### src/rtl/bcd_serial_adder_ctrl.sv
// Multi-digit packed-BCD adder controller: one shared single-digit BCD cell,
// least-significant digit first, one digit per clock, registered result + done pulse.
module bcd_serial_adder_ctrl #(
  parameter int unsigned DIGITS = 4
) (
  input  logic                  clk,
  input  logic                  rst_n,
  input  logic                  start,
  input  logic [4*DIGITS-1:0]   op_a,
  input  logic [4*DIGITS-1:0]   op_b,
  input  logic                  cin,
  output logic                  busy,
  output logic                  done,
  output logic [4*DIGITS-1:0]   sum,
  output logic                  cout,
  output logic                  err
);

  localparam int unsigned W  = 4 * DIGITS;
  localparam int unsigned IW = (DIGITS > 1) ? $clog2(DIGITS) : 1;

  typedef enum logic [1:0] {S_IDLE, S_RUN, S_DONE} state_e;

  state_e          state_q, state_d;
  logic [W-1:0]    a_q, a_d, b_q, b_d, res_q, res_d, sum_q, sum_d;
  logic [IW-1:0]   idx_q, idx_d;
  logic            carry_q, carry_d, err_pend_q, err_pend_d;
  logic            cout_q, cout_d, err_q, err_d;

  logic [W-1:0]    a_shift, b_shift;
  logic [3:0]      dig_a, dig_b, dig_s;
  logic [4:0]      raw;
  logic            dig_c, any_bad;

  // Shared single-digit BCD adder cell; result for non-decimal digits is masked later.
  always_comb begin
    a_shift = a_q >> {idx_q, 2'b00};
    b_shift = b_q >> {idx_q, 2'b00};
    dig_a   = a_shift[3:0];
    dig_b   = b_shift[3:0];
    raw     = {1'b0, dig_a} + {1'b0, dig_b} + {4'b0000, carry_q};
    if (raw > 5'd9) begin
      dig_s = 4'(raw + 5'd6);
      dig_c = 1'b1;
    end else begin
      dig_s = raw[3:0];
      dig_c = 1'b0;
    end
  end

  always_comb begin
    any_bad = 1'b0;
    for (int unsigned i = 0; i < DIGITS; i++) begin
      if (op_a[4*i +: 4] > 4'd9 || op_b[4*i +: 4] > 4'd9) any_bad = 1'b1;
    end
  end

  always_comb begin
    state_d    = state_q;
    a_d        = a_q;
    b_d        = b_q;
    res_d      = res_q;
    sum_d      = sum_q;
    idx_d      = idx_q;
    carry_d    = carry_q;
    err_pend_d = err_pend_q;
    cout_d     = cout_q;
    err_d      = err_q;
    case (state_q)
      S_IDLE: begin
        if (start) begin
          a_d        = op_a;
          b_d        = op_b;
          carry_d    = cin;
          idx_d      = '0;
          res_d      = '0;
          err_pend_d = any_bad;
          state_d    = S_RUN;
        end
      end
      S_RUN: begin
        for (int unsigned i = 0; i < DIGITS; i++) begin
          if (IW'(i) == idx_q) res_d[4*i +: 4] = dig_s;
        end
        carry_d = dig_c;
        idx_d   = idx_q + 1'b1;
        if (idx_q == IW'(DIGITS - 1)) begin
          // res_d already holds the last digit written above.
          state_d = S_DONE;
          idx_d   = '0;
          sum_d   = err_pend_q ? '0 : res_d;
          cout_d  = err_pend_q ? 1'b0 : dig_c;
          err_d   = err_pend_q;
        end
      end
      S_DONE:  state_d = S_IDLE;
      default: state_d = S_IDLE;
    endcase
  end

  always_ff @(posedge clk or negedge rst_n) begin
    if (!rst_n) begin
      state_q    <= S_IDLE;
      a_q        <= '0;
      b_q        <= '0;
      res_q      <= '0;
      sum_q      <= '0;
      idx_q      <= '0;
      carry_q    <= 1'b0;
      err_pend_q <= 1'b0;
      cout_q     <= 1'b0;
      err_q      <= 1'b0;
    end else begin
      state_q    <= state_d;
      a_q        <= a_d;
      b_q        <= b_d;
      res_q      <= res_d;
      sum_q      <= sum_d;
      idx_q      <= idx_d;
      carry_q    <= carry_d;
      err_pend_q <= err_pend_d;
      cout_q     <= cout_d;
      err_q      <= err_d;
    end
  end

  assign busy = (state_q == S_RUN);
  assign done = (state_q == S_DONE);
  assign sum  = sum_q;
  assign cout = cout_q;
  assign err  = err_q;

endmodule

### config.mk
export PLATFORM = asap7
export DESIGN_NAME = bcd_serial_adder_ctrl
export DESIGN_NICKNAME = d
export VERILOG_FILES = /design/src/rtl/bcd_serial_adder_ctrl.sv
export SDC_FILE = /design/constraint.sdc
export NUM_CORES = 1
export LEC_CHECK = 0
export BUFFER_PORTS_ARGS = -buffer_cell BUFx4_ASAP7_75t_R
export CAP_MARGIN = 20
export CORE_UTILIZATION = 50
export CORNER = TC
export CTS_CLUSTER_SIZE = 16
export DETAILED_ROUTE_END_ITERATION = 10
export PLACE_DENSITY = 0.83
export SLEW_MARGIN = 20
export SYNTH_ARGS = -nofsm -noshare
export SYNTH_HDL_FRONTEND = slang
export SYNTH_SLANG_ARGS = --single-unit
### constraint.sdc
# times in ps, capacitances in fF
create_clock -name clk -period 1420 [get_ports clk]
set_input_delay 284 -clock clk [delete_from_list [all_inputs] [get_ports clk]]
set_output_delay 284 -clock clk [all_outputs]
set_load 5 [all_outputs]
==> flow_metrics.py, run 1 <==
metrics = {
    "yosys": {
        "synthesis.area_um2": 52.0,
        "netlist_instances": 365,
        "seq_area_frac_synth_pct": 49.6,
        "synth.distinct_cells": 30,
        "ys_ff_latch": 68,
        "syn-mean-instance-area_um2": 0.142,
        "yosys_warnings": 1,
    },
    "clock_network": {
        "htreeDepth": 3,
        "cts_tree": "done",
        "clockBufferDepth": 2,
        "cts_setup_buffers": 0,
        "cts_resized": 0,
        "cts_sinks": 68,
        "cts_buffers": 9,
        "clk_pin_slew_worst_paths_ps": 32,
        "cts_hold_buffers": 0,
        "insertion_delay_ps": 65,
        "cts_root_buf": "BUFx2",
    },
    "setup_path": {
        "worstPathCellList": "INVx2, OAI21x1, AO21x1, FAx1, INVx1, MAJx2, OA22x2, AOI21x1, FAx1, INVx1, AND2x2, AND3x1, AO221x1",
        "critPathArrivalTime_ps": 752,
        "slowest_stage": "FAx1",
        "required_ps": 1466,
        "crit_buf_inv": 3,
        "critPathKind": "flip-flop to flip-flop",
        "crit_path_max_incr_delay_ps": 172,
        "endpoint_kind": "flip-flop",
        "startpoint_type": "flip-flop",
        "cp_max_fo": 31,
        "cp_top_family": "adder cells",
    },
    "timing": {
        "fin_crit_sh_pct": 49.7,
        "final_max_slew_viol_count": 0,
        "holdWs_ps": 56.5,
        "fin_ws_ps": 714,
        "setup_viol": 0,
        "slew_headroom_pct": 23.9,
        "finalHoldViolations": 0,
        "clock.fmax_mhz": 1420,
        "finalWorstPathRequiredPeriod_ps": 706,
        "rsz0062_at_grt": "no",
        "finClkSkew_ps": 6.81,
        "worst_slew_pin_slew_ps": 244,
        "tns_ps": 0,
    },
    "die": {
        "initial_core_util_pct": 51.2,
        "die_h_um": 12.2,
        "die_area_um2": 149,
        "core-area_um2": 101,
        "row_count": 37,
        "ios": 56,
        "die_w_um": 12.2,
    },
    "grt": {
        "m2_usage_pct": 19.5,
        "grt_max_degree": 69,
        "grt_util_all_layers_pct": 8.53,
        "grt_busiest_layer": "M2",
        "grtUsagem4_pct": 2.70,
        "grt_pass1_vias": 3456,
        "grt_pass1_wl_mm": 1.67,
        "use_m3_pct": 17.1,
        "gr-total-overflow": 0,
    },
    "routing": {
        "vias": 3687,
        "drt-initial-drc-count": 165,
        "finalWirelength_um": 993,
        "first_pass_iters": 4,
        "antenna_left": 0,
        "drc": 0,
        "avgViaCountPerCell": 6.62,
        "avgRoutedWirePerCell_um": 1.78,
    },
    "placement": {
        "hpwlAfterDp_um": 739,
        "io_buffers": 55,
        "gp_congestion": 0.554,
        "place_ws_ps": 726,
    },
    "cells_and_area": {
        "final_cell_mix": "DFFASRHQNx1 (68), TIEHIx1 (68), INVx1 (57)",
        "syn_to_final_growth_pct": 21.2,
        "layout-drive-gt1-share_pct": 28.8,
        "nets": 518,
        "diodes": 0,
    },
    "power": {
        "ir_worst_vdd_mv": 2.48,
        "powerDensity_nw_per_um2": 5760,
        "leakage_uw": 0.0427,
    },
    "run_status": {
        "status": "finished, final reports clean",
    },
    "flow_run": {
        "max_cap_viol_count": 0,
    },
    "hold_path": {
        "hold_path.class": "flip-flop to flip-flop",
    },
}
## flip-flops by register name, summed over array words and instances, names as in the netlist
signal / count
state_q: 2
res_q: 12
err: 1
err_pend_q: 1
idx_q: 2
carry_q: 1
sum: 16
a_q: 16
cout: 1
b_q: 16
## report_power, final
part,internal [uW],total (uW),switching (uW)
Clock,21.3,41.1,19.8
Sequential,76.8,94.5,17.7
Combinational,101,227,126
## worst register-to-register path: stages (launching register included)
cell and delay [ps]:
DFFASRHQNx1 150, INVx2 72, OAI21x1 18, AO21x1 28
FAx1 25, INVx1 21, MAJx2 33, OA22x2 28
AOI21x1 16, FAx1 172, INVx1 45, AND2x2 30
AND3x1 25, AO221x1 28
## Yosys cell counts, drive strengths merged
library cell  count  area share, %
TIEHI             1          0.084
OA211            15            3.4
OR3               5           0.84
OR2               5           0.84
OAI21             7            1.6
OA22              1           0.28
AOI211            2           0.67
FA                3            1.2
OA21             23            4.5
AO21             47            7.9
AND2             21            3.5
BUF              20            3.0
AO221             4            1.1
AND4              2           0.39
INV              59            5.0
AND5              1           0.22
AND3              8            1.3
DFFASRHQN        68             50
OR4               2           0.39
AO32              9            2.0
NAND2            15            2.5
AO22             13            3.3
NOR2             27            4.5
OAI22             2           0.56
OR5               1           0.22
MAJ               1           0.25
AOI21             3           0.67
## metrics by stage
stage	total power (uW)	utilization, %	instance area (um2)	cells
CTS	362	62.1	63.0	557
finish	363	62.1	63.0	557
global placement	317	60.3	61.2	542
floorplan	298	-	54.9	432
global route	378	62.1	63.0	557
detailed placement	321	60.3	61.2	542
## logic make-up (layout without fill, tap and decap cells)
group / Yosys count / after routing / synth area share [%]
other cells: 1 / 68 / 0.0842
buf+inv: 79 / 130 / 8.02
flops: 68 / 68 / 49.6
simple gates: 87 / 87 / 14.9
compound gates: 126 / 126 / 26.0
fa+ha+maj: 4 / 4 / 1.43
## layer usage
layer / share of wire [%] / vias to the layer above / routed length [um]
M6: 0 / 0 / 0
M3: 51 / 245 / 508
M7: 0 / - / 0
M5: 2.8 / 2 / 28
M2: 35 / 2024 / 346
M1: - / 1384 / -
M4: 11 / 32 / 109
## final cells by class
type	count	area [um2]
timing repair buffer	56	5.70
clock inverter	1	0.0875
inverter	59	2.61
multi-input combinational	217	22.0
clock buffer	14	1.68
sequential	68	25.8
tie	68	2.97
tap	74	2.16
fill	545	38.5
## worst paths after layout
kind | cells after the start | endpoint | slack, ps | from
worst max-delay path | 13 | res_q[7] | 714 | idx_q[1]
worst min-delay path | 1 | sum[0] | 57 | res_q[0]
worst max register to register | 13 | res_q[7] | 714 | idx_q[1]
worst min register to register | 1 | sum[0] | 57 | res_q[0]
max in group asynchronous | 1 | a_q[3] | 1121 | rst_n
min in group asynchronous | 1 | sum[12] | 238 | rst_n
Power figures use the tool's default switching activity.
==> run 2: changes to the inputs <==
--- a/config.mk
+++ b/config.mk
@@ -5,6 +5,7 @@
 export SDC_FILE = /design/constraint.sdc
 export NUM_CORES = 1
 export LEC_CHECK = 0
+export ABC_AREA = 1
 export BUFFER_PORTS_ARGS = -buffer_cell BUFx4_ASAP7_75t_R
 export CAP_MARGIN = 20
 export CORE_UTILIZATION = 50
==> constraint.sdc (replaced) <==
# times in ps, capacitances in fF
create_clock -name clk -period 672 [get_ports clk]
set_input_delay 134.4 -clock clk [delete_from_list [all_inputs] [get_ports clk]]
set_output_delay 134.4 -clock clk [all_outputs]
set_load 5 [all_outputs]
==> run 2 against run 1 <==
Against the previous run:
- critical path depth up 1
- fmax up 17%
- register-to-register slack worse by 650 ps
- routed wire length up 7.7%
- design area up 11%
- worst setup slack worse by 650 ps
- sequential power up 130%
- non-clock buffer count up 5
- flip-flop and latch count up 4
- critical endpoint unchanged
- largest cell class unchanged
==> flow_metrics.py, run 2 <==
metrics = {
    "routing": {
        "vias": 3869,
        "first_pass_iters": 4,
        "antenna_left": 0,
        "avgViaCountPerCell": 6.40,
        "finalWirelength_mm": 1.07,
        "drc": 0,
        "avgRoutedWirePerCell_um": 1.77,
        "m2Wirelength_um": 371,
        "wl_m3_um": 561,
        "drt-initial-drc-count": 86,
        "m4_length_um": 104,
    },
    "grt": {
        "grt_busiest_layer": "M2",
        "grt_pass1_wl_mm": 1.82,
        "use_m3_pct": 18.0,
        "grtUsagem4_pct": 3.21,
        "grt_max_degree": 73,
        "grt_util_all_layers_pct": 8.58,
        "m2_usage_pct": 18.3,
        "grt_pass1_vias": 3803,
        "gr-total-overflow": 0,
    },
    "cells_and_area": {
        "diodes": 0,
        "syn_to_final_growth_pct": 20.7,
        "final_cell_mix": "DFFASRHQNx1 (72), TIEHIx1 (72), BUFx4 (64)",
        "nets": 561,
        "nFillCells": 578,
        "layout-drive-gt1-share_pct": 20.7,
    },
    "setup_path": {
        "critPathKind": "flip-flop to flip-flop",
        "endpoint": "res_q[7]",
        "startpoint_type": "flip-flop",
        "reg2reg_depth": 14,
        "timing.rr.end": "res_q[7]",
        "r2r_setup_slack_ps": 69,
        "regToRegStartpoint": "idx_q[0]",
        "required_ps": 712,
        "endpoint_kind": "flip-flop",
        "critPathArrivalTime_ps": 644,
        "cp_max_fo": 10,
        "crit_start": "idx_q[0]",
    },
    "clock_network": {
        "clk_pin_slew_worst_paths_ps": 23,
        "cts_setup_buffers": 0,
        "cts_sinks": 72,
        "cts_hold_buffers": 0,
        "insertion_delay_ps": 63,
        "clockBufferDepth": 2,
        "cts_buffers": 9,
        "cts_root_buf": "BUFx4",
        "cts_resized": 0,
        "htreeDepth": 3,
        "cts_tree": "done",
    },
    "power": {
        "total_power_uw": 862,
        "ir_worst_vdd_mv": 4.31,
        "intPower_uw": 438,
        "powerDensity_nw_per_um2": 12400,
        "p_sw_share_pct": 49.2,
        "leakage_uw": 0.0470,
        "seqPwrFrac_pct": 24.9,
        "clockPowerShare_pct": 11.5,
        "combPwrFrac_pct": 63.5,
        "p_sw_uw": 424,
    },
    "placement": {
        "gp_congestion": 0.561,
        "io_buffers": 55,
        "hpwlAfterDp_um": 805,
    },
    "yosys": {
        "ys_ff_latch": 72,
        "synth_area_leaders": "DFFASRHQNx1 (47%), NOR2x1 (9.2%), AO21x1 (7.9%)",
        "synthesis.area_um2": 57.8,
        "seq_area_frac_synth_pct": 47.3,
        "ys.flop_type": "DFFASRHQNx1",
        "syn-mean-instance-area_um2": 0.146,
        "synth.distinct_cells": 34,
        "synth_common_cells": "DFFASRHQNx1 (72), NOR2x1 (61), INVx1 (57)",
        "netlist_instances": 396,
        "synth_top_area_share_pct": 47.3,
        "synth_area_leader_cell": "DFFASRHQNx1",
        "yosys_warnings": 1,
        "yosysMostFrequentCell": "DFFASRHQNx1",
        "async_flop_share_pct": 100,
    },
    "run_status": {
        "status": "finished, final reports clean",
    },
    "timing": {
        "finalHoldViolations": 0,
        "slew_headroom_pct": 45.3,
        "worst_slew_pin_slew_ps": 175,
        "clock.fmax_mhz": 1660,
        "rsz0062_at_grt": "no",
        "tns_ps": 0,
        "final_max_slew_viol_count": 0,
        "setup_viol": 0,
        "fin_crit_sh_pct": 89.8,
        "finClkSkew_ps": 4.00,
        "finalWorstPathRequiredPeriod_ps": 603,
    },
    "die": {
        "row_count": 39,
        "die_w_um": 12.7,
        "die_area_um2": 162,
        "die_h_um": 12.7,
        "core-area_um2": 113,
        "initial_core_util_pct": 51.3,
        "ios": 56,
    },
    "flow_run": {
        "max_cap_viol_count": 0,
    },
    "hold_path": {
        "hold_path.class": "flip-flop to flip-flop",
    },
}
[run 2: layout make-up]
type / count / area [um2] / area share (%)
flip-flops and latches: 72 / 27.3 / 39.1
inverters: 61 / 3.31 / 4.75
well taps: 78 / 2.27 / 3.26
multi-input cells: 245 / 25.5 / 36.5
clock inverters: 2 / 0.175 / 0.251
tie cells: 72 / 3.15 / 4.52
clock buffers: 14 / 1.91 / 2.74
repair buffers: 61 / 6.14 / 8.80
[run 2: worst min path at each step]
stage	from	end	slack, ps	cells past startpoint
final	sum[11]	sum[11]	58	1
after global routing	sum[11]	sum[11]	61	1
after CTS	sum[11]	sum[11]	58	1
after detailed placement	sum[11]	sum[11]	58	1
after global placement	sum[11]	sum[11]	58	1
after floorplan	err_pend_q	err_pend_q	56	1
[run 2: per-stage QoR]
step / worst slack [ps] / cells / cell area, um2 / hold slack (ps) / utilization, %
after floorplan: 107 / 467 / 60.9 / 56.1 / -
after global placement: 100 / 589 / 67.6 / 58.3 / 60.1
after detailed placement: 81.2 / 589 / 67.6 / 58.5 / 60.1
after CTS: 71.6 / 605 / 69.7 / 57.9 / 61.9
after global routing: 48.0 / 605 / 69.7 / 60.5 / 61.9
final: 68.8 / 605 / 69.7 / 57.9 / 61.9
[run 2: metal layers]
metal	share of wire [%]	up-vias
M1	-	1474
M2	35	2135
M3	52	226
M4	9.7	34
M5	3.1	0
M6	0	0
M7	0	-
[run 2: worst max-delay path, cell delays in order, from the launching register on]
cell and delay [ps]:
DFFASRHQNx1 118, NOR2x1 37, INVx1 31, OA22x2 31, OA21x2 23, OAI21x1 14
FAx1 39, OA21x2 32, AO21x1 22, FAx1 93, INVx1 47, NOR2x1 24
AOI21x1 31, AOI21x1 21, OAI22x1 15
[run 2: kinds of logic (layout without fill, tap and decap cells)]
group           count (synthesis)  after routing  synth area share, %
other cells                     1             72               0.0757
simple gates                   97             97                 15.2
buf+inv                        78            138                 8.56
fa+ha+maj                       3              3                 1.06
xor+xnor                        3              3                0.858
compound gates                142            142                 27.0
flops                          72             72                 47.3
[run 2: power groups by stage]
stage	clock network, uW	logic (uW)	registers [uW]
6_report	99.6	548	215
5_1_grt	105	577	217
4_1_cts	101	549	215
3_5_place_dp	0	548	218
3_3_place_gp	0	537	218
2_1_floorplan	0	497	208
==> run 3: changes to the inputs <==
--- a/config.mk
+++ b/config.mk
@@ -5,7 +5,7 @@
 export SDC_FILE = /design/constraint.sdc
 export NUM_CORES = 1
 export LEC_CHECK = 0
-export ABC_AREA = 1
+export ABC_AREA = 0
 export BUFFER_PORTS_ARGS = -buffer_cell BUFx4_ASAP7_75t_R
 export CAP_MARGIN = 20
 export CORE_UTILIZATION = 50
==> run 3 against run 2 <==
Against the previous run:
- combinational power is 11% lower
- non-clock buffer count shrank 3
- flip-flop and latch count decreased by 4
- die area down 8.5%
- global-route usage decreased by 0.098 points
- critical endpoint unchanged
- largest power group unchanged
==> flow_metrics.py, run 3 (synthesized netlist as in run 1, its figures left out) <==
metrics = {
    "routing": {
        "avgViaCountPerCell": 6.58,
        "first_pass_iters": 4,
        "drt-initial-drc-count": 121,
        "avgRoutedWirePerCell_um": 1.80,
        "drc": 0,
        "finalWirelength_mm": 1.01,
        "m4_length_um": 105,
        "vias": 3683,
        "wl_m3_um": 524,
        "antenna_left": 0,
        "m2Wirelength_um": 354,
    },
    "hold_path": {
        "hold_depth": 1,
        "whs_endpoint": "sum[0]",
        "min_from": "res_q[0]",
        "hold_path.class": "flip-flop to flip-flop",
    },
    "clock_network": {
        "cts_buffers": 9,
        "htreeDepth": 3,
        "cts_hold_buffers": 0,
        "clk_pin_slew_worst_paths_ps": 37,
        "cts_root_buf": "BUFx2",
        "cts_resized": 0,
        "clockBufferDepth": 2,
        "cts_tree": "done",
        "cts_sinks": 68,
        "insertion_delay_ps": 65,
        "cts_setup_buffers": 0,
    },
    "flow_run": {
        "max_cap_viol_count": 0,
    },
    "timing": {
        "slew_headroom_pct": 29.4,
        "setup_viol": 0,
        "finalHoldViolations": 0,
        "tns_ps": 0,
        "worst_slew_pin_slew_ps": 226,
        "clock.fmax_mhz": 1610,
        "rsz0062_at_grt": "no",
        "finalWorstPathRequiredPeriod_ps": 621,
        "final_max_slew_viol_count": 0,
        "fin_crit_sh_pct": 92.4,
        "finClkSkew_ps": 6.08,
    },
    "power": {
        "leakage_uw": 0.0423,
        "powerDensity_nw_per_um2": 12000,
        "ir_worst_vdd_mv": 4.56,
    },
    "setup_path": {
        "required_ps": 720,
        "worstPathCellList": "BUFx3, NAND2x1, OA211x2, AO21x1, MAJx2, OA22x2, AOI21x1, FAx1, INVx1, AND2x2, AND3x1, AO221x1",
        "critPathArrivalTime_ps": 669,
        "r2r_setup_slack_ps": 51,
        "endpoint_kind": "flip-flop",
        "slowest_stage": "FAx1",
        "critPathKind": "flip-flop to flip-flop",
        "cp_max_fo": 24,
        "startpoint_type": "flip-flop",
        "reg2reg_depth": 12,
        "timing.rr.end": "res_q[7]",
        "crit_path_max_incr_delay_ps": 167,
        "regToRegStartpoint": "idx_q[1]",
    },
    "cells_and_area": {
        "seq_area_um2": 25.8,
        "syn_to_final_growth_pct": 20.9,
        "layout-drive-gt1-share_pct": 29.2,
        "final_cell_mix": "DFFASRHQNx1 (68), TIEHIx1 (68), INVx1 (57)",
        "diodes": 0,
        "nFillCells": 530,
        "nets": 520,
        "multi_input_area_um2": 22.0,
        "fin_util_pct": 61.9,
    },
    "die": {
        "die_h_um": 12.2,
        "die_w_um": 12.2,
        "ios": 56,
        "initial_core_util_pct": 51.2,
        "die_area_um2": 149,
        "core-area_um2": 101,
        "row_count": 37,
    },
    "grt": {
        "grt_pass1_vias": 3479,
        "grt_max_degree": 69,
        "grt_util_all_layers_pct": 8.49,
        "grt_pass1_wl_mm": 1.65,
        "gr-total-overflow": 0,
    },
    "run_status": {
        "status": "finished, final reports clean",
    },
    "placement": {
        "io_buffers": 55,
        "hpwlAfterDp_um": 745,
        "gp_congestion": 0.545,
    },
}
==> run 3: critical path, delay by kind of cell, from the launching register on <==
family | cells | cell delay, ps
buffers and inverters | 2 | 99
AND/OR/NAND/NOR | 3 | 68
flip-flops | 1 | 91
AO/OA/AOI/OAI | 5 | 140
adder cells (fa/ha/maj) | 2 | 202
==> run 3: worst max-delay path by stage <==
stage | from | end | slack [ps]
after floorplan | idx_q[1] | sum[13] | 129
after global placement | idx_q[1] | res_q[7] | 79
after detailed placement | idx_q[1] | res_q[7] | 63
after CTS | idx_q[1] | res_q[7] | 57
after global routing | idx_q[1] | res_q[7] | 42
final | idx_q[1] | res_q[7] | 51
==> run 3: cell type report <==
type / count / share of cell area [%]
clock buffer: 11 / 1.65
inverter: 59 / 4.16
timing repair buffer: 58 / 9.35
tap: 74 / 3.44
sequential: 68 / 41.0
clock inverter: 5 / 0.650
tie: 68 / 4.74
multi-input combinational: 217 / 35.0
==> run 3: through the flow <==
| stage | cell area, um2 | hold WS (ps) | instances | power, uW | setup WS, ps |
|---|---|---|---|---|---|
| finish | 62.8 | 50.1 | 560 | 754 | 50.9 |
| global route | 62.8 | 49.5 | 560 | 781 | 41.7 |
| CTS | 62.8 | 48.9 | 560 | 750 | 57.4 |
| detailed placement | 61.4 | 58.0 | 544 | 678 | 63.0 |
| global placement | 61.4 | 57.2 | 544 | 669 | 78.9 |
| floorplan | 54.9 | 55.2 | 432 | 629 | 129 |
==> run 3: layer usage <==
layer	track usage (%)	up-vias	share of wire, %
M1	-	1389	-
M2	18.9	2020	35
M3	17.6	245	52
M4	3.02	29	10
M5	2.02	0	2.2
M6	0	0	0
M7	0	-	0
==> run 3: where the power goes <==
group	leakage, uW	switching [uW]	internal, uW
clock network	0.00162	45.6	28.0
registers	0.0110	28.8	162
logic	0.0297	275	214
